`config.mk`:
```
export PLATFORM = asap7
export DESIGN_NAME = packetizer
export DESIGN_NICKNAME = d
export VERILOG_FILES = /design/src/rtl/pe_pkg.sv /design/src/rtl/packet_fifo.sv /design/src/rtl/packetizer.sv
export SDC_FILE = /design/constraint.sdc
export NUM_CORES = 1
export LEC_CHECK = 0
export ABC_CLOCK_PERIOD_IN_PS = 1010
export BUFFER_PORTS_ARGS = -buffer_cell BUFx2_ASAP7_75t_R
export CAP_MARGIN = 20
export CORE_MARGIN = 2.5
export CORE_UTILIZATION = 38
export CORNER = WC
export CTS_CLUSTER_SIZE = 30
export DETAILED_ROUTE_END_ITERATION = 6
export PLACE_DENSITY = 0.55
export SYNTH_ARGS = -nofsm -noshare
export SYNTH_HDL_FRONTEND = slang
export SYNTH_SLANG_ARGS = --single-unit
```
`constraint.sdc`:
```
# times in ps, capacitances in fF
create_clock -name clk -period 1010 [get_ports clk]
set_input_delay 50.5 -clock clk [delete_from_list [all_inputs] [get_ports clk]]
set_output_delay 50.5 -clock clk [all_outputs]
set_load 1 [all_outputs]
```
`src/rtl/pe_pkg.sv`:
```
// Shared packetizer definitions: FSM states, packet-type encodings and field layout.
package pe_pkg;

  typedef enum logic {
    COLLECT = 1'b0,
    ISSUE   = 1'b1
  } state_e;

  localparam logic IFMAP  = 1'b0;
  localparam logic FILTER = 1'b1;

  localparam int unsigned TS_BIT   = 0;
  localparam int unsigned TYPE_BIT = 1;
  localparam int unsigned ROW_LSB  = 2;
  localparam int unsigned ROW_W    = 3;
  localparam int unsigned DATA_LSB = 5;
  localparam int unsigned TAP_BITS = 5;

  function automatic int unsigned pkt_width(input int unsigned filter_width);
    return TAP_BITS * filter_width + DATA_LSB;
  endfunction

endpackage

```
`src/rtl/packet_fifo.sv`:
```
// Two-entry output queue; head entry is always presented on dout.
module packet_fifo #(
  parameter int unsigned WIDTH = 45
) (
  input  logic             clk,
  input  logic             rst_n,
  input  logic             push,
  input  logic [WIDTH-1:0] din,
  input  logic             out_ready,
  output logic             out_valid,
  output logic [WIDTH-1:0] dout,
  output logic [1:0]       count
);

  logic [WIDTH-1:0] head_q, head_d;
  logic [WIDTH-1:0] tail_q, tail_d;
  logic [1:0]       count_q, count_d;
  logic             valid_q, valid_d;
  logic             pop_c;
  logic             push_ok_c;

  assign pop_c     = valid_q && out_ready;
  assign push_ok_c = push && ((count_q != 2'd2) || pop_c);

  always_comb begin
    head_d  = head_q;
    tail_d  = tail_q;
    count_d = count_q;
    case ({push_ok_c, pop_c})
      2'b10: begin
        if (count_q == 2'd0) head_d = din;
        else                 tail_d = din;
        count_d = count_q + 2'd1;
      end
      2'b01: begin
        head_d  = tail_q;
        tail_d  = '0;
        count_d = count_q - 2'd1;
      end
      2'b11: begin
        // Simultaneous push/pop keeps occupancy; the new entry lands behind the survivor.
        if (count_q == 2'd1) begin
          head_d = din;
        end else begin
          head_d = tail_q;
          tail_d = din;
        end
      end
      default: ;
    endcase
    valid_d = (count_d != 2'd0);
  end

  always_ff @(posedge clk) begin
    if (!rst_n) begin
      head_q  <= '0;
      tail_q  <= '0;
      count_q <= 2'd0;
      valid_q <= 1'b0;
    end else begin
      head_q  <= head_d;
      tail_q  <= tail_d;
      count_q <= count_d;
      valid_q <= valid_d;
    end
  end

  assign out_valid = valid_q;
  assign dout      = head_q;
  assign count     = count_q;

endmodule

```
`src/rtl/packetizer.sv`:
```
// Gathers type/row/data/timestep fields arriving in any order and emits one packet
// per complete set through a two-entry output queue.
module packetizer
  import pe_pkg::*;
#(
  parameter int unsigned FILTER_WIDTH = 8,
  parameter int unsigned PKT_W        = pkt_width(FILTER_WIDTH)
) (
  input  logic                      clk,
  input  logic                      rst_n,
  input  logic                      ifmapb_filter_valid,
  output logic                      ifmapb_filter_ready,
  input  logic                      ifmapb_filter_in,
  input  logic                      filter_row_valid,
  output logic                      filter_row_ready,
  input  logic [ROW_W-1:0]          filter_row_in,
  input  logic                      data_valid,
  output logic                      data_ready,
  input  logic [TAP_BITS*FILTER_WIDTH-1:0] data_in,
  input  logic                      timestep_valid,
  output logic                      timestep_ready,
  input  logic                      timestep_in,
  output logic                      packet_valid,
  input  logic                      packet_ready,
  output logic [PKT_W-1:0]          packet_out
);

  localparam int unsigned DATA_W = TAP_BITS * FILTER_WIDTH;

  state_e            state_q, state_d;
  logic              ptype_q, ptype_d, ptype_full_q, ptype_full_d;
  logic [ROW_W-1:0]  row_q, row_d;
  logic              row_full_q, row_full_d;
  logic [DATA_W-1:0] data_q, data_d;
  logic              data_full_q, data_full_d;
  logic              ts_q, ts_d, ts_full_q, ts_full_d;
  logic              collect_c;
  logic              fifo_pop_c;
  logic              push_c;
  logic [1:0]        fifo_count;
  logic [PKT_W-1:0]  pkt_c;

  // Readies are forced low while reset is held.
  assign collect_c           = rst_n && (state_q == COLLECT);
  assign ifmapb_filter_ready = collect_c && !ptype_full_q;
  assign filter_row_ready    = collect_c && !row_full_q;
  assign data_ready          = collect_c && !data_full_q;
  assign timestep_ready      = collect_c && ptype_full_q && (ptype_q == IFMAP) && !ts_full_q;
  assign fifo_pop_c          = packet_valid && packet_ready;

  assign pkt_c = PKT_W'({data_q, row_q, ptype_q, (ptype_q == IFMAP) ? ts_q : 1'b0});

  always_comb begin
    state_d      = state_q;
    ptype_d      = ptype_q;
    ptype_full_d = ptype_full_q;
    row_d        = row_q;
    row_full_d   = row_full_q;
    data_d       = data_q;
    data_full_d  = data_full_q;
    ts_d         = ts_q;
    ts_full_d    = ts_full_q;
    push_c       = 1'b0;
    case (state_q)
      COLLECT: begin
        if (ifmapb_filter_valid && ifmapb_filter_ready) begin
          ptype_d      = ifmapb_filter_in;
          ptype_full_d = 1'b1;
        end
        if (filter_row_valid && filter_row_ready) begin
          row_d      = filter_row_in;
          row_full_d = 1'b1;
        end
        if (data_valid && data_ready) begin
          data_d      = data_in;
          data_full_d = 1'b1;
        end
        if (timestep_valid && timestep_ready) begin
          ts_d      = timestep_in;
          ts_full_d = 1'b1;
        end
        if (ptype_full_d && row_full_d && data_full_d && ((ptype_d == FILTER) || ts_full_d))
          state_d = ISSUE;
      end
      ISSUE: begin
        if ((fifo_count != 2'd2) || fifo_pop_c) begin
          push_c       = 1'b1;
          state_d      = COLLECT;
          ptype_full_d = 1'b0;
          row_full_d   = 1'b0;
          data_full_d  = 1'b0;
          ts_full_d    = 1'b0;
        end
      end
      default: state_d = COLLECT;
    endcase
  end

  always_ff @(posedge clk) begin
    if (!rst_n) begin
      state_q      <= COLLECT;
      ptype_q      <= 1'b0;
      ptype_full_q <= 1'b0;
      row_q        <= '0;
      row_full_q   <= 1'b0;
      data_q       <= '0;
      data_full_q  <= 1'b0;
      ts_q         <= 1'b0;
      ts_full_q    <= 1'b0;
    end else begin
      state_q      <= state_d;
      ptype_q      <= ptype_d;
      ptype_full_q <= ptype_full_d;
      row_q        <= row_d;
      row_full_q   <= row_full_d;
      data_q       <= data_d;
      data_full_q  <= data_full_d;
      ts_q         <= ts_d;
      ts_full_q    <= ts_full_d;
    end
  end

  packet_fifo #(.WIDTH(PKT_W)) u_fifo (
    .clk       (clk),
    .rst_n     (rst_n),
    .push      (push_c),
    .din       (pkt_c),
    .out_ready (packet_ready),
    .out_valid (packet_valid),
    .dout      (packet_out),
    .count     (fifo_count)
  );

endmodule

```
Word-level counts from Yosys, hierarchy flattened

Index checks and enable logic that the tools add are counted.

Reductions and logical operators: 30
Add/sub/neg operators: 2
Mux-type cells: 28
Bitwise operators: 2
Equality and inequality tests: 9

Operators with widths:

| cell                | count |
|---|---|
| $pmux 45 s3         | 2 |
| $mux 45             | 4 |
| $logic_and 1x1->1   | 16 |
| $mux 1              | 16 |
| $pmux 1 s2          | 5 |
| $reduce_and 2->1    | 4 |
| $ne 2x2->1 const B  | 3 |
| $eq 2x1->1 const B  | 2 |
| $eq 2x2->1 const B  | 2 |
| $logic_not 1->1     | 4 |
| $ne 2x1->1 const B  | 2 |
| $pmux 2 s2          | 1 |
| $reduce_and 3->1    | 1 |
| $reduce_bool 3->1   | 1 |
| $add 2x1->2 const B | 1 |
| $logic_not 2->1     | 1 |
| $logic_or 1x1->1    | 2 |
| $not 1->1           | 2 |
| $reduce_bool 2->1   | 1 |
| $sub 2x1->2 const B | 1 |

Logic and storage cells: 84
Output and inout bits: 50
Input port bits: 52
Bits in registers: 143

Depth between registers and ports, before layout

Gate-level depths: netlist of run 1.

Word-level depth: 12
Depth in mapped cells: 7
Mapped depth without buffers: 5

Hierarchy

A second synthesis of run 1 with hierarchy kept.

Cells, all modules: 925
Area total of the unflattened synthesis: 118.914 um2

By module, submodules not included:

| module      | seq. area each (um2) | area each (um2) | cells an instance | instances |
|---|---|---|---|---|
| packet_fifo | 27.119               | 81.750          | 638               | 1 |
| packetizer  | 14.580               | 37.164          | 287               | 1 |

Least setup slack after synthesis of run 1

No wires, ideal clock.

Path kind: flip-flop to flip-flop
From: register state_q
To: register data_q[36]
Setup time: 27.6 ps
Path buffers: 3
Period minus slack after synthesis: 372.0 ps
Path slack: 638.0 ps
Stages on the path, launching flop included: 8
Arrival time: 344.5 ps
Data required time: 982.4 ps
Cell sequence: DFFHQNx1 > INVx2 > OR4x1 > BUFx2 > BUFx3 > NAND2x1 > OA211x2 > BUFx2

Longest elaborated chain between the ends: 5

Ends and longest elaborated chain:

| element                      | line              | source |
|---|---|---|
| from (decl)                  | packetizer.sv:30  | `state_e state_q, state_d;` |
| from (signal assigned)       | packetizer.sv:111 | `state_q <= state_d;` |
| $not 1->1 *                  | --                |  |
| $logic_and 1x1->1            | packetizer.sv:44  | `assign collect_c = rst_n && (state_q == COLLECT);` |
| $logic_and 1x1->1            | packetizer.sv:47  | `assign data_ready = collect_c && !data_full_q;` |
| $logic_and 1x1->1            | packetizer.sv:74  | `if (data_valid && data_ready) begin` |
| $reduce_and 2->1 (no line) * | --                |  |
| to (signal assigned)         | packetizer.sv:116 | `data_q <= data_d;` |
| to (decl)                    | packetizer.sv:34  | `logic [DATA_W-1:0] data_q, data_d;` |

Every way passes the cells marked *; elsewhere a longest branch is shown, timed or not.
A chain may end at the register's enable or synchronous reset.

Final worst setup path of run 1

From: register state_q
To: register u_fifo.head_q[35] (netlist: u_fifo.dout[35])

Longest elaborated chain between the ends: 5
Elaborated cells on any way between the ends: 9
Those cells by class: eq/ne (4); mux (2); reduce/logical (3)

Ends and longest elaborated chain:

| element                                                          | line              | source |
|---|---|---|
| $mux 1 *                                                         | packetizer.sv:64  | `case (state_q)` |
| $logic_and 1x1->1 *                                              | packet_fifo.sv:23 | `assign push_ok_c = push && ((count_q != 2'd2) \|\| pop_c);` |
| $eq 2x2->1 / $eq 2x1->1 (equally long branches)                  | packet_fifo.sv:29 | `case ({push_ok_c, pop_c})` |
| $ne 2x1->1 (no line) / $reduce_bool 3->1 (equally long branches) | --                |  |
| $reduce_and 2->1 (no line)                                       | --                |  |
| to (signal assigned)                                             | packet_fifo.sv:56 | `head_q <= '0;` |
| to (signal assigned)                                             | packet_fifo.sv:61 | `head_q <= head_d;` |
| to (decl)                                                        | packet_fifo.sv:15 | `logic [WIDTH-1:0] head_q, head_d;` |

Marks and branches as above.

==> results of run 1 <==
[report_power, final]
group / switching, mW / leakage [nW] / internal [mW]
Sequential: 0.00644 / 371 / 0.142
Clock: 0.0544 / 128 / 0.0949
Combinational: 0.0315 / 1040 / 0.0214
[cell usage after synthesis]
library cell / count
INVx1: 101
AND2x2: 3
OR2x2: 1
BUFx6f: 1
OR3x1: 5
AND4x1: 4
AND2x4: 1
OA211x2: 47
OAI21x1: 2
AO21x1: 7
AO32x1: 2
BUFx2: 70
AOI21x1: 2
OR5x1: 2
BUFx3: 27
BUFx4f: 1
OR4x1: 1
AND3x1: 52
NAND2x1: 47
OAI22x1: 44
OA21x2: 93
INVx2: 3
XNOR2x2: 2
NOR2x1: 91
DFFHQNx1: 143
AND5x1: 1
NAND2x2: 1
[flip-flops by register name, summed over array words and instances, names as in the netlist, 2 cells and up]
name	cells
u_fifo.dout	45
u_fifo.tail_q	45
data_q	40
row_q	3
u_fifo.count	2
[worst max-delay path by stage]
stage          slack, ps     from  depth (start not counted)               to
3_3_place_gp         318  state_q                          6   u_fifo.dout[6]
2_1_floorplan        638  state_q                          7       data_q[36]
6_report             302  state_q                          6  u_fifo.dout[35]
3_5_place_dp         301  state_q                          6  u_fifo.dout[35]
4_1_cts              298  state_q                          6  u_fifo.dout[35]
5_1_grt              273  state_q                          6  u_fifo.dout[35]
[stage by stage]
stage | setup slack, ps | util, % | cell area (µm²)
after floorplan | 638 | - | 95.6
after global placement | 318 | 40.1 | 99.3
after detailed placement | 301 | 40.1 | 99.3
after CTS | 298 | 45.0 | 112
after global routing | 273 | 45.4 | 113
final | 302 | 45.4 | 113
[area by class of cell]
class / instances / share of cell area [%]
multi-input cells: 408 / 37.0
well taps: 116 / 3.01
clock inverters: 6 / 0.881
inverters: 104 / 4.08
clock buffers: 26 / 5.01
repair buffers: 199 / 13.0
flip-flops and latches: 143 / 37.1
[logic make-up (layout without fill, tap and decap cells)]
kind of cell	Yosys count	in the layout	synth area share, %
and+or+nand+nor	209	209	19.4
AOI/OAI and AO/OA	197	197	23.7
DFF	143	143	43.6
xor gates and xnor gates	2	2	0.336
buffers and inverters	203	335	12.9
[critical path, delay by kind of cell (launching register included)]
family	cells	cell delay, ps
AO/OA/AOI/OAI	3	324
flip-flops	1	130
AND/OR/NAND/NOR	1	34
buffers and inverters	2	186
[per-layer routing]
layer / up-vias / part of all wire [%] / wire, µm / GRT usage [%]
M7: - / 0 / 0 / 0
M6: 0 / 0 / 0 / 0
M5: 2 / 3.5 / 71 / 1.56
M4: 78 / 9.2 / 187 / 2.58
M3: 298 / 45 / 917 / 10.5
M2: 3424 / 42 / 863 / 12.9
M1: 2676 / - / - / -
[repair_timing]
action                                 CTS  global route
setup buffers                            0             0
hold buffers                            77            13
endpoints found under the hold margin   47            13
==> results.sh, run 1 <==
export IMPL_num_nets_final=925
export IMPL_diodes=0
export IMPL_synth_warnings=1
export IMPL_crit_type="reg -> reg"
export IMPL_io_buffers=101
export IMPL_crit_chain="INVx2, AO32x2, OAI21x1, BUFx3, NOR2x1, OA21x2"
export IMPL_critical_path_max_fanout=34
export IMPL_cts_tree="built"
export IMPL_rsz0062_at_grt="false"
export IMPL_timing_final_crit_period_ps=708
export IMPL_yosysUniqueCellTypes=27
export IMPL_grt_pass1_wl_mm=3.18
export IMPL_insertion_delay_ps=124
export IMPL_dieWidth_um=20.9
export IMPL_worst_setup_path_end_kind="register"
export IMPL_mostFrequentLayoutCells="BUFx2 (196), DFFHQNx1 (143), INVx1 (101)"
export IMPL_initial_core_util_pct=38.6
export IMPL_synth_net_count=806
export IMPL_crit_arrival_ps=809
export IMPL_ys_ff_latch=143
export IMPL_clock_skew_ps=8.83
export IMPL_gp_congestion=0.520
export IMPL_grt_overflow=0
export IMPL_max_stage_delay_ps=151
export IMPL_htreeDepth=4
export IMPL_dpl_cell_count=880
export IMPL_post_synth_cell_area_avg_um2=0.127
export IMPL_p_per_area_nw_per_um2=3130
export IMPL_post_dp_hpwl_mm=1.37
export IMPL_seq_area_frac_synth_pct=43.6
export IMPL_stdcell_count=1002
export IMPL_status="completed"
export IMPL_cts_sinks=143
export IMPL_hold_start="data_in[26]"
export IMPL_p_leak_nw=1540
export IMPL_setup_viol=0
export IMPL_drv_slew=0
export IMPL_start_kind="register"
export IMPL_final_common_cell="BUFx2"
export IMPL_rows=58
export IMPL_synth_largest_area_cell="DFFHQNx1"
export IMPL_drt_total_wl_mm=2.04
export IMPL_hold_end="data_q[26]"
export IMPL_core_area_um2=248
export IMPL_required_ps=1111
export IMPL_rr_startpoint="state_q"
export IMPL_drtPass1Iterations=4
export IMPL_path_clk_slew_ps=25
export IMPL_multiInputGateArea_um2=41.6
export IMPL_wl_per_cell_um=2.04
export IMPL_regToRegSetupSlack_ps=302
export IMPL_vias=6478
export IMPL_cts_root_buf="BUFx4"
export IMPL_cts_resized=0
export IMPL_p_total_mw=0.353
export IMPL_ant_nets=0
export IMPL_cts_buffer_depth=2
export IMPL_critPathSlowestCell="AO32x2"
export IMPL_synth_top_area_share_pct=43.6
export IMPL_syn2layout_area_growth_pct=17.7
export IMPL_ios=102
export IMPL_vias_per_cell=6.47
export IMPL_drc_errors=0
export IMPL_grt_util_all_layers_pct=5.63
export IMPL_period_share_pct=70.1
export IMPL_worst_pin_slew_ps=276
export IMPL_max_freq_ghz=1.41
export IMPL_holdCritPathClass="in -> reg"
export IMPL_drive_gt1_share_pct=43.2
export IMPL_synth_area_um2=95.6
export IMPL_grt_max_degree=91
export IMPL_cts_buffers=17
export IMPL_regArea_um2=41.7
export IMPL_dieArea_um2=435
export IMPL_tns_ps=0
export IMPL_hold_viol=0
export IMPL_slew_headroom_pct=13.6
export IMPL_r2r_end="u_fifo.dout[35]"
export IMPL_synthCells=754
export IMPL_die_h_um=20.9
export IMPL_min_path_cells=3
export IMPL_yosys_top_cells_area="DFFHQNx1 (44%), OA21x2 (9.9%), NOR2x1 (8.3%)"
export IMPL_drv_cap=0
export IMPL_ir_drop_mv=1.02
export IMPL_grt_pass1_vias=6079
export IMPL_reg2reg_depth=6
export IMPL_hold_slack_ps=7.53
export IMPL_first_iter_violations=149
export IMPL_n_fill_cell=1222
(Power assumes the default switching activity.)
==> run 2: changes to the inputs <==
--- a/config.mk
+++ b/config.mk
@@ -5,7 +5,7 @@
 export SDC_FILE = /design/constraint.sdc
 export NUM_CORES = 1
 export LEC_CHECK = 0
-export ABC_CLOCK_PERIOD_IN_PS = 1010
+export ABC_CLOCK_PERIOD_IN_PS = 630
 export BUFFER_PORTS_ARGS = -buffer_cell BUFx2_ASAP7_75t_R
 export CAP_MARGIN = 20
 export CORE_MARGIN = 2.5
@@ -13,7 +13,7 @@
 export CORNER = WC
 export CTS_CLUSTER_SIZE = 30
 export DETAILED_ROUTE_END_ITERATION = 6
-export PLACE_DENSITY = 0.55
+export PLACE_DENSITY = 0.57
 export SYNTH_ARGS = -nofsm -noshare
 export SYNTH_HDL_FRONTEND = slang
 export SYNTH_SLANG_ARGS = --single-unit
==> constraint.sdc (replaced) <==
# times in ps, capacitances in fF
create_clock -name clk -period 630 [get_ports clk]
set_input_delay 31.5 -clock clk [delete_from_list [all_inputs] [get_ports clk]]
set_output_delay 31.5 -clock clk [all_outputs]
set_load 1 [all_outputs]
==> results.sh, run 2 (synthesis gave the netlist of run 1 again) <==
export IMPL_dieWidth_um=20.9
export IMPL_vias_per_cell=6.41
export IMPL_grt_max_degree=105
export IMPL_max_freq_ghz=1.96
export IMPL_grt_overflow=0
export IMPL_mostFrequentLayoutCells="BUFx2 (200), DFFHQNx1 (143), INVx1 (101)"
export IMPL_ios=102
export IMPL_dieArea_um2=435
export IMPL_clock_skew_ps=8.85
export IMPL_critPathSlowestCell="DFFHQNx1"
export IMPL_die_h_um=20.9
export IMPL_worst_setup_path_end_kind="register"
export IMPL_cts_tree="built"
export IMPL_design_area_um2=112
export IMPL_final_common_cell="BUFx2"
export IMPL_cts_root_buf="BUFx4"
export IMPL_drv_cap=0
export IMPL_drc_errors=0
export IMPL_grt_pass1_wl_mm=3.16
export IMPL_first_iter_violations=93
export IMPL_slew_headroom_pct=19.1
export IMPL_worst_pin_slew_ps=259
export IMPL_grt_pass1_vias=6138
export IMPL_status="completed"
export IMPL_period_share_pct=81.0
export IMPL_post_dp_hpwl_mm=1.35
export IMPL_regArea_um2=41.7
export IMPL_drt_total_wl_mm=2.02
export IMPL_crit_chain="INVx2, AND3x1, OAI21x1, BUFx5, NOR2x1, OA21x2"
export IMPL_drtPass1Iterations=3
export IMPL_cts_buffers=17
export IMPL_crit_type="reg -> reg"
export IMPL_rsz0062_at_grt="false"
export IMPL_drive_gt1_share_pct=43.9
export IMPL_diodes=0
export IMPL_insertion_delay_ps=125
export IMPL_initial_core_util_pct=38.6
export IMPL_p_leak_nw=1540
export IMPL_vias=6484
export IMPL_core_area_um2=248
export IMPL_max_stage_delay_ps=135
export IMPL_drv_slew=0
export IMPL_gp_congestion=0.531
export IMPL_cts_buffer_depth=2
export IMPL_rows=58
export IMPL_grt_util_all_layers_pct=5.57
export IMPL_crit_arrival_ps=625
export IMPL_p_per_area_nw_per_um2=4720
export IMPL_critical_path_max_fanout=20
export IMPL_holdCritPathClass="in -> reg"
export IMPL_num_nets_final=935
export IMPL_ant_nets=0
export IMPL_setup_viol=0
export IMPL_io_buffers=101
export IMPL_path_clk_slew_ps=24
export IMPL_hold_viol=0
export IMPL_dpl_instance_area_um2=99.8
export IMPL_required_ps=745
export IMPL_multiInputGateArea_um2=41.6
export IMPL_n_fill_cell=1287
export IMPL_syn2layout_area_growth_pct=17.2
export IMPL_ir_drop_mv=1.71
export IMPL_cts_resized=0
export IMPL_start_kind="register"
export IMPL_cts_sinks=143
export IMPL_wl_per_cell_um=1.99
export IMPL_htreeDepth=4
export IMPL_timing_final_crit_period_ps=510
export IMPL_tns_ps=0
## run 2: cell count changes in the layout (fill, tap and decap cells not counted)
cell / before / now
INVx5: 2 / 4
BUFx24: 3 / 1
BUFx2: 196 / 200
BUFx10: 20 / 17
INVx3: 2 / 6
BUFx6f: 0 / 1
CKINVDCx5p33: 2 / 0
INVx6: 0 / 1
BUFx5: 1 / 6
## run 2: per-stage QoR
| stage | hold WS (ps) | setup slack, ps | util [%] | power (mW) | cells |
|---|---|---|---|---|---|
| final | 5.11 | 120 | 45.2 | 0.529 | 1012 |
| after global routing | 0.691 | 97.9 | 45.2 | 0.544 | 1012 |
| after CTS | 0.0375 | 124 | 45.2 | 0.531 | 1011 |
| after detailed placement | 79.2 | 129 | 40.3 | 0.327 | 882 |
| after global placement | 78.5 | 141 | 40.3 | 0.326 | 882 |
| after floorplan | 43.1 | 258 | - | 0.319 | 754 |
## run 2: final timing paths
| path | start | end | slack [ps] | depth (start not counted) |
|---|---|---|---|---|
| min | timestep_in | ts_q | 5 | 4 |
| max | state_q | u_fifo.dout[30] | 120 | 6 |
| min reg2reg | u_fifo.tail_q[31] | u_fifo.dout[31] | 108 | 2 |
| max reg2reg | state_q | u_fifo.dout[30] | 120 | 6 |
## run 2: report_power, final
part           leakage (nW)  switching (mW)  internal, mW
clock                   101          0.0866         0.114
combinational          1070          0.0511        0.0364
sequential              371          0.0104         0.228
## run 2: layout make-up
cell class	instances	share of cell area (%)
well taps	116	3.02
clock buffers	21	3.71
multi-input cells	408	37.1
clock inverters	11	0.859
repair buffers	209	14.0
flip-flops and latches	143	37.2
inverters	104	4.10
## run 2: timing repair
item,4_1_cts,5_1_grt
hold buffers,97,1
endpoints found under the hold margin,69,1
setup buffers,0,0
## run 2: worst max-delay path, delay by kind of cell (launching register included)
kind | cells | cell delay (ps)
AOI/OAI and AO/OA | 2 | 130
and+or+nand+nor | 2 | 69
DFF | 1 | 135
buffers and inverters | 2 | 163
## run 2: layer usage
| layer | routed length (µm) | vias up | track usage [%] |
|---|---|---|---|
| M7 | 0 | - | 0 |
| M6 | 0 | 0 | 0 |
| M5 | 64 | 0 | 1.40 |
| M4 | 148 | 73 | 2.30 |
| M3 | 950 | 258 | 10.8 |
| M2 | 854 | 3457 | 12.7 |
| M1 | - | 2696 | - |
